File: config.mk
export PLATFORM = ihp-sg13g2
export DESIGN_NAME = booth_seq_mult12
export DESIGN_NICKNAME = d
export VERILOG_FILES = /design/src/rtl/booth_seq_mult12.sv
export SDC_FILE = /design/constraint.sdc
export NUM_CORES = 1
export LEC_CHECK = 0
export BUFFER_PORTS_ARGS = -buffer_cell sg13g2_buf_1
export CORE_MARGIN = 30
export CORE_UTILIZATION = 59
export CTS_BUF_LIST = sg13g2_buf_4
export DETAILED_ROUTE_END_ITERATION = 10
export PLACE_DENSITY = 0.85
export SLEW_MARGIN = 40
export SYNTH_ARGS = -nofsm -noshare
export SYNTH_HDL_FRONTEND = slang
export SYNTH_SLANG_ARGS = --single-unit
File: constraint.sdc
create_clock -name clk -period 2.2 [get_ports clk]
set_input_delay 0.22 -clock clk [delete_from_list [all_inputs] [get_ports clk]]
set_output_delay 0.22 -clock clk [all_outputs]
set_load 0.1 [all_outputs]
File: src/rtl/booth_seq_mult12.sv
// Sequential radix-2 Booth multiplier.
// A WIDTH-bit carry-lookahead adder (no carry-in, no carry-out) adds either
// +M or a pre-negated -M to the partial accumulator once per iteration.
// After WIDTH iterations a signed 2*WIDTH product is registered and done pulses.
//
// Handshake (start/busy/done): start is sampled only on an edge where busy==0,
// and the operands are captured on that same edge. busy stays high until the
// edge that registers the result. done is a one-cycle pulse on the cycle that
// follows that edge, and busy is already low in that cycle. Holding start high
// on the done cycle therefore launches the next operation back to back.
// product and err hold their value until the next completion. The exception is
// err, which clears when the next operation is accepted.

// Combinational WIDTH-bit carry-lookahead adder built from 4-bit lookahead groups.
// The result wraps modulo 2^WIDTH. WIDTH must be a multiple of 4.
module booth_cla_adder #(
  parameter int WIDTH = 12
) (
  input  logic [WIDTH-1:0] i1,
  input  logic [WIDTH-1:0] i2,
  output logic [WIDTH-1:0] sum
);

  logic [WIDTH-1:0] g;
  logic [WIDTH-1:0] p;
  logic [WIDTH-1:0] c;
  logic             gc;
  logic             gg;
  logic             gp;

  // Generate/propagate per bit. Carries are expanded inside each group, and the group carry is chained.
  always_comb begin
    g  = i1 & i2;
    p  = i1 ^ i2;
    c  = '0;
    gc = 1'b0;
    gg = 1'b0;
    gp = 1'b0;
    for (int grp = 0; grp < WIDTH / 4; grp++) begin
      c[grp*4]   = gc;
      c[grp*4+1] = g[grp*4] | (p[grp*4] & gc);
      c[grp*4+2] = g[grp*4+1] | (p[grp*4+1] & g[grp*4])
                 | (p[grp*4+1] & p[grp*4] & gc);
      c[grp*4+3] = g[grp*4+2] | (p[grp*4+2] & g[grp*4+1])
                 | (p[grp*4+2] & p[grp*4+1] & g[grp*4])
                 | (p[grp*4+2] & p[grp*4+1] & p[grp*4] & gc);
      gg = g[grp*4+3] | (p[grp*4+3] & g[grp*4+2])
         | (p[grp*4+3] & p[grp*4+2] & g[grp*4+1])
         | (p[grp*4+3] & p[grp*4+2] & p[grp*4+1] & g[grp*4]);
      gp = p[grp*4+3] & p[grp*4+2] & p[grp*4+1] & p[grp*4];
      gc = gg | (gp & gc);
    end
    sum = p ^ c;
  end

endmodule

// Booth control and datapath around the adder.
module booth_seq_mult12 #(
  parameter int WIDTH = 12
) (
  input  logic               clk,
  input  logic               rst_n,
  input  logic               start,
  input  logic [WIDTH-1:0]   multiplicand,
  input  logic [WIDTH-1:0]   multiplier,
  output logic               busy,
  output logic               done,
  output logic [2*WIDTH-1:0] product,
  output logic               err
);

  localparam int CW = $clog2(WIDTH);
  localparam logic [WIDTH-1:0] MOST_NEG = {1'b1, {(WIDTH-1){1'b0}}};

  typedef enum logic {
    IDLE = 1'b0,
    RUN  = 1'b1
  } state_t;

  state_t           state;
  state_t           state_nxt;
  logic             load;
  logic             last;

  logic [WIDTH-1:0] m_reg;
  logic [WIDTH-1:0] m_neg;
  logic             m_min;
  logic [WIDTH-1:0] a_reg;
  logic [WIDTH-1:0] q_reg;
  logic             q_m1;
  logic [CW-1:0]    count;

  logic [WIDTH-1:0] add_b;
  logic             use_adder;
  logic [WIDTH-1:0] add_sum;
  logic [WIDTH-1:0] acc;
  logic [WIDTH-1:0] a_nxt;
  logic [WIDTH-1:0] q_nxt;
  logic             q_m1_nxt;

  booth_cla_adder #(.WIDTH(WIDTH)) u_adder (
    .i1  (a_reg),
    .i2  (add_b),
    .sum (add_sum)
  );

  // State register.
  always_ff @(posedge clk or negedge rst_n) begin
    if (!rst_n) state <= IDLE;
    else        state <= state_nxt;
  end

  // Next state. load marks the accepting edge, last marks the WIDTH-th iteration.
  always_comb begin
    state_nxt = state;
    load      = 1'b0;
    last      = 1'b0;
    case (state)
      IDLE: begin
        if (start) begin
          load      = 1'b1;
          state_nxt = RUN;
        end
      end
      RUN: begin
        if (count == CW'(WIDTH - 1)) begin
          last      = 1'b1;
          state_nxt = IDLE;
        end
      end
      default: state_nxt = IDLE;
    endcase
  end

  assign busy = (state == RUN);

  // Booth recoding of {Q[0], q_m1}: 01 adds M, 10 adds -M, 00/11 bypass the adder.
  always_comb begin
    add_b     = '0;
    use_adder = 1'b0;
    case ({q_reg[0], q_m1})
      2'b01: begin
        add_b     = m_reg;
        use_adder = 1'b1;
      end
      2'b10: begin
        add_b     = m_neg;
        use_adder = 1'b1;
      end
      default: begin
        add_b     = '0;
        use_adder = 1'b0;
      end
    endcase
  end

  // Arithmetic right shift of {acc, Q, q_m1}, replicating the sign of acc.
  always_comb begin
    acc      = use_adder ? add_sum : a_reg;
    a_nxt    = {acc[WIDTH-1], acc[WIDTH-1:1]};
    q_nxt    = {acc[0], q_reg[WIDTH-1:1]};
    q_m1_nxt = q_reg[0];
  end

  // Operand capture, per-iteration update, and result registration.
  always_ff @(posedge clk or negedge rst_n) begin
    if (!rst_n) begin
      m_reg   <= '0;
      m_neg   <= '0;
      m_min   <= 1'b0;
      a_reg   <= '0;
      q_reg   <= '0;
      q_m1    <= 1'b0;
      count   <= '0;
      done    <= 1'b0;
      product <= '0;
      err     <= 1'b0;
    end else begin
      done <= last;
      if (load) begin
        m_reg <= multiplicand;
        m_neg <= ~multiplicand + WIDTH'(1);
        m_min <= (multiplicand == MOST_NEG);
        a_reg <= '0;
        q_reg <= multiplier;
        q_m1  <= 1'b0;
        count <= '0;
        err   <= 1'b0;
      end else if (state == RUN) begin
        a_reg <= a_nxt;
        q_reg <= q_nxt;
        q_m1  <= q_m1_nxt;
        count <= count + CW'(1);
        if (last) begin
          // -M cannot be represented for the most negative M, so the result is flagged and zeroed.
          product <= m_min ? '0 : {a_nxt, q_nxt};
          err     <= m_min;
        end
      end
    end
  end

endmodule
==> results of run 1 <==
==> placed cells by master, fill, tap and decap left out, drive strengths merged, types with 15 or more instances in the layout <==
cell,instances
buf,118
dfrbpq,78
o21ai,51
nand2,49
nand2b,28
inv,22
a22oi,21
a21oi,21
nor2b,21
xnor2,20
mux2,15
==> repair_timing <==
| item | CTS | global route |
|---|---|---|
| setup buffers | 0 | 1 |
| hold buffers | 0 | 0 |
| endpoints found under the setup margin | 0 | 2 |
| resized for setup | 0 | 1 |
==> cells by family (layout without fill, tap and decap cells) <==
group / after synthesis / in the layout
simple gates: 163 / 163
flops: 78 / 78
mux: 15 / 15
compound gates: 106 / 106
buf+inv: 50 / 140
xor+xnor: 30 / 30
==> critical path: cells and delay by family (launching register included) <==
family                 cells  cell delay (ns)
AO/OA/AOI/OAI              2             0.41
buffers and inverters      1             0.18
AND/OR/NAND/NOR            8             1.10
flip-flops                 1             0.24
==> metrics by stage <==
| step | util [%] | cell area [sq um] |
|---|---|---|
| after floorplan | - | 7480 |
| after global placement | 63.9 | 7860 |
| after detailed placement | 63.9 | 7860 |
| after CTS | 66.0 | 8120 |
| after global routing | 66.0 | 8130 |
| final | 66.0 | 8130 |
==> cell type report <==
class                           instances  area, sq um  share of cell area, %
Clock buffer                           17          247                   3.03
Multi-Input combinational cell        314         3210                   39.4
Sequential cell                        78         3820                   47.0
Timing Repair Buffer                  101          737                   9.06
Clock inverter                          2         10.9                  0.134
Inverter                               20          109                   1.34
==> routing by layer <==
layer	track usage (%)	wire length, um	up-vias
Metal5	0	0	-
Metal4	0	217	0
Metal3	9.31	5510	61
Metal2	15.5	7010	1465
Metal1	-	-	1747
==> report_power, final <==
part / internal (mW) / switching, mW
registers: 2.84 / 0.292
clock network: 0.283 / 0.291
logic: 0.868 / 1.60
==> path summary, 6_finish.rpt <==
| path | from | endpoint | slack, ns | cells past startpoint |
|---|---|---|---|---|
| worst min-delay path | multiplier[8] | q_reg[8] | 0.15 | 3 |
| max in group asynchronous | rst_n | product[2] | 1.41 | 3 |
| worst max-delay path | q_reg[0] | a_reg[10] | 0.14 | 11 |
| worst min register to register | product[1] | product[1] | 0.29 | 2 |
| worst max register to register | q_reg[0] | a_reg[10] | 0.14 | 11 |
| min in group asynchronous | rst_n | m_reg[0] | 0.29 | 1 |
==> flow_summary.toml, run 1 <==
[logic_synthesis]
synthesis.nets = 469
post-synth-top-count-cell = "dfrbpq_1"
synthTopCellsByArea = "dfrbpq_1, o21ai_1, nand2_1, xnor2_1, mux2_1"
yosysTopAreaCell = "dfrbpq_1"
synth_xor_area_share_pct = 5.83
synth_cell_types = 28
synthMuxAreaShare_pct = 3.64
yosysTopAreaCellShare_pct = 51.1
synth_area_per_cell_sq_um = 16.9
synth-seq-cells = 78
yosysWarnings = 1
synthSimpleGateAreaFrac_pct = 19.3
synth_comb_area_leader = "simple AND/OR/NAND/NOR gates"
syn_area_sq_um = 7480
yosysSeqAreaShare_pct = 51.1
postSynthCellCount = 442
synth-main-ff-cell = "dfrbpq_1"
synth_compound_area_share_pct = 14.2
synth_common_cells = "dfrbpq_1, o21ai_1, nand2_1"

[pwr]
p_leak_nw = 307
power_mw = 6.18
vdd_ir_drop_max_mv = 22.8
p_per_area_nw_per_um2 = 760

[setup_path]
cpPeakStageDelay_ns = 0.25
crit_required_ns = 2.36
critPathMaxFanout = 8
critPathMostFrequentCell = "nand3_1"
crit_path_start_kind = "register"
path_class = "reg2reg"
crit_path_end_kind = "register"
cp_data_arrival_time_ns = 2.22
cp_slowest_cell = "o21ai_1"
path_cells = "buf_1 > nand3b_1 > and3_1 > or2_1 > nor4_1 > a221oi_1 > nand4_1 > nand3_1 > o21ai_1 > or4_1 > nand3_1"

[sta]
setup_violations = 0
fin_setup_tns_ns = 0
finalHoldViolations = 0
skew_ns = 0.00574
fanout_violations = 1
rsz0062_at_grt = "no"
maxSlewViolCount = 0
hold-worst-slack_ns = 0.146
finalCritPeriodShare_pct = 93.5
worst_pin_slew_ns = 0.432
fmax_mhz = 486
setup_slack_ns = 0.142
fin_crit_ns = 2.06
max_slew_margin_pct = 82.8

[flow_run]
drv_cap = 0

[finish]
final_cells = 532
n_fill_cell = 602
fin_nets = 559
antenna_cells = 0
largest_register_ffs = 23
drive_gt1_share_pct = 3.95
synthToLayoutAreaGrowth_pct = 8.79

[die]
coreArea_sq_um = 12300
die_area_sq_um = 29800
dieHeight_um = 173
rows = 29
io_pins = 54
initial_core_util_pct = 60.7
fp.dieW_um = 173
taps = 0

[route]
drc = 0
drtAntennaViolNets = 0
avgViaCountPerCell = 6.15
totalWireLength_mm = 12.7
dr.pass1.iters = 4
vias = 3273
wire_per_inst_um = 23.9
drt-initial-drc-count = 161

[grt]
grt_pass1_vias = 3293
grt_overflow = 0
grt_pass1_wl_mm = 20.4
grt_max_degree = 17
grtUsageTotal_pct = 6.02
antenna_found_initial = 0

[cts]
cts.sinks = 78
clockRootBuffer = "buf_4"
clk_pin_slew_ns = 0.04
clk_latency_ns = 0.28
htree_levels = 4
numCtsBuffers = 17
cts_tree = "built"
clockBufferDepth = 2

[placement]
placed_cells = 512
dp_hpwl_mm = 10.4
io_buffers = 53
place_congestion = 0.500
dp_worst_setup_slack_ns = 0.0911

[run_status]
violations = "max-fanout violations"
outcome = "finished with violations"

[hold_path]
hp-class = "in2reg"
Power figures use the tool's default switching activity.
==> inputs of run 2 (changes only) <==
--- a/config.mk
+++ b/config.mk
@@ -5,12 +5,12 @@
 export SDC_FILE = /design/constraint.sdc
 export NUM_CORES = 1
 export LEC_CHECK = 0
-export BUFFER_PORTS_ARGS = -buffer_cell sg13g2_buf_1
 export CORE_MARGIN = 30
-export CORE_UTILIZATION = 59
+export CORE_UTILIZATION = 60
 export CTS_BUF_LIST = sg13g2_buf_4
 export DETAILED_ROUTE_END_ITERATION = 10
-export PLACE_DENSITY = 0.85
+export DONT_BUFFER_PORTS = 1
+export PLACE_DENSITY = 0.81
 export SLEW_MARGIN = 40
 export SYNTH_ARGS = -nofsm -noshare
 export SYNTH_HDL_FRONTEND = slang
==> run 2 against run 1 <==
The flow still finishes with violations (max-fanout violations). Combinational power shrank 28%. Sequential power up 19%. Register-to-register slack about the same. Via count decreased by 7.9%. Worst hold slack worse by 0.12 ns. Sequential share of layout area up 2.9 points. Die area fell by 1.1%. Clock-buffer cell count is the same. Final cell count is 12% lower. Flip-flop and latch count stayed put. Critical path type unchanged. Largest cell class unchanged.
==> flow_summary.toml, run 2 (synthesized netlist as in run 1, its figures left out) <==
[cts]
clk_latency_ns = 0.29
clockBufferDepth = 2
cts_hold_buf = 0
clk_pin_slew_ns = 0.05
numCtsBuffers = 17
cts_tree = "built"
cts.sinks = 78
clockRootBuffer = "buf_4"
htree_levels = 4

[grt]
grt_overflow = 0
grtUsageTotal_pct = 5.70
gr-usage-metal2_pct = 13.4
grtUsagemetal3_pct = 9.77
grt_pass1_vias = 3035
antenna_found_initial = 0
grt_pass1_wl_mm = 19.0
use_metal4_pct = 0
top_usage_layer = "Metal2"
grt_max_degree = 79

[route]
wire_per_inst_um = 26.0
drt-initial-drc-count = 144
drtAntennaViolNets = 0
totalWireLength_mm = 12.1
dr.pass1.iters = 5
avgViaCountPerCell = 6.46
drc = 0
vias = 3016

[finish]
drive_gt1_share_pct = 5.14
final_common_cell = "dfrbpq_1"
fin_util_pct = 62.8
antenna_cells = 0
largest_register_ffs = 23
design_area_sq_um = 7670
synthToLayoutAreaGrowth_pct = 2.55
final_cell_mix = "dfrbpq_1, o21ai_1, nand2_1, buf_1, nand2b_1"
final_cells = 467
fin_nets = 494

[placement]
placed_cell_area_sq_um = 7370
io_buffers = 0
placed_cells = 443
dp_worst_setup_slack_ns = 0.0194
place_congestion = 0.490
dp_hpwl_mm = 9.39

[die]
rows = 29
taps = 0
coreArea_sq_um = 12200
dieHeight_um = 172
die_area_sq_um = 29500
io_pins = 54
initial_core_util_pct = 61.2
fp.dieW_um = 172

[setup_path]
path_cells = "buf_2 > nand3b_1 > and2_1 > xnor2_1 > nor4_1 > a221oi_1 > buf_2 > nand4_1 > nand3_1 > o21ai_1 > or4_1 > nand3_1"
cp_top_family = "simple AND/OR/NAND/NOR gates"
crit_path_start_kind = "register"
crit_path_end_kind = "register"
path_class = "reg2reg"
cp_slowest_cell = "dfrbpq_1"
cp_data_arrival_time_ns = 2.21
cpPeakStageDelay_ns = 0.24
crit_required_ns = 2.36
cp_num_cells = 12
cp.buffers_inverters = 2
r2r_cells = 12
critPathMaxFanout = 8

[pwr]
vdd_ir_drop_max_mv = 10.6
p_per_area_nw_per_um2 = 792
p_leak_nw = 323
p_switching_mw = 2.13
sw_frac_of_total_pct = 35.0
internal_power_mw = 3.95
p_clk_share_pct = 9.6
power_mw = 6.07
seqPwrFrac_pct = 61.3
combPwrFrac_pct = 29.1

[sta]
skew_ns = 0.00994
worst_pin_slew_ns = 0.481
finalHoldViolations = 0
maxSlewViolCount = 0
rsz0062_at_grt = "no"
setup_violations = 0
fmax_mhz = 486
finalCritPeriodShare_pct = 93.5
hold-worst-slack_ns = 0.0260
fin_setup_tns_ns = 0
max_slew_margin_pct = 80.8
setup_slack_ns = 0.143
fanout_violations = 1
fin_crit_ns = 2.06

[run_status]
violations = "max-fanout violations"
outcome = "finished with violations"

[hold_path]
hp-class = "in2reg"
whs_path_depth = 1

[flow_run]
drv_cap = 0
## run 2: changes by cell type in the layout (fill, tap and decap cells not counted), sizes merged
| cell | delta |
|---|---|
| buf | -65 |
## run 2: worst paths after layout
| kind | from | endpoint | slack [ns] |
|---|---|---|---|
| max | q_reg[0] | a_reg[10] | 0.14 |
| max in group asynchronous | rst_n | product[14] | 2.09 |
| max reg2reg | q_reg[0] | a_reg[10] | 0.14 |
| min | start | q_m1 | 0.03 |
| min in group asynchronous | rst_n | m_reg[7] | 0.05 |
| min reg2reg | m_neg[5] | m_neg[5] | 0.29 |
## run 2: power by group through the flow
| stage | registers (mW) | clock network [mW] | logic, mW |
|---|---|---|---|
| 3_5_place_dp | 3.76 | 0 | 1.74 |
| 5_1_grt | 3.79 | 0.644 | 1.97 |
| 4_1_cts | 3.74 | 0.593 | 1.75 |
| 3_3_place_gp | 3.75 | 0 | 1.66 |
| 2_1_floorplan | 3.67 | 0 | 1.52 |
| 6_report | 3.72 | 0.581 | 1.77 |
## run 2: cell type report
type,instances,area [sq um]
fillers,620,4540
clock inverters,2,10.9
inverters,20,109
clock buffers,17,247
repair buffers,36,269
flip-flops and latches,78,3820
multi-input cells,314,3210
## run 2: per-layer routing
metal / routed length, um / part of all wire (%) / up-vias
Metal1: - / - / 1616
Metal2: 6230 / 51 / 1346
Metal3: 5660 / 47 / 52
Metal4: 216 / 1.8 / 2
Metal5: 22 / 0.18 / -
## run 2: what timing repair did
| item | CTS | global route |
|---|---|---|
| endpoints found under the setup margin | 0 | 2 |
| gates resized for setup | 0 | 2 |
| setup buffers | 0 | 5 |
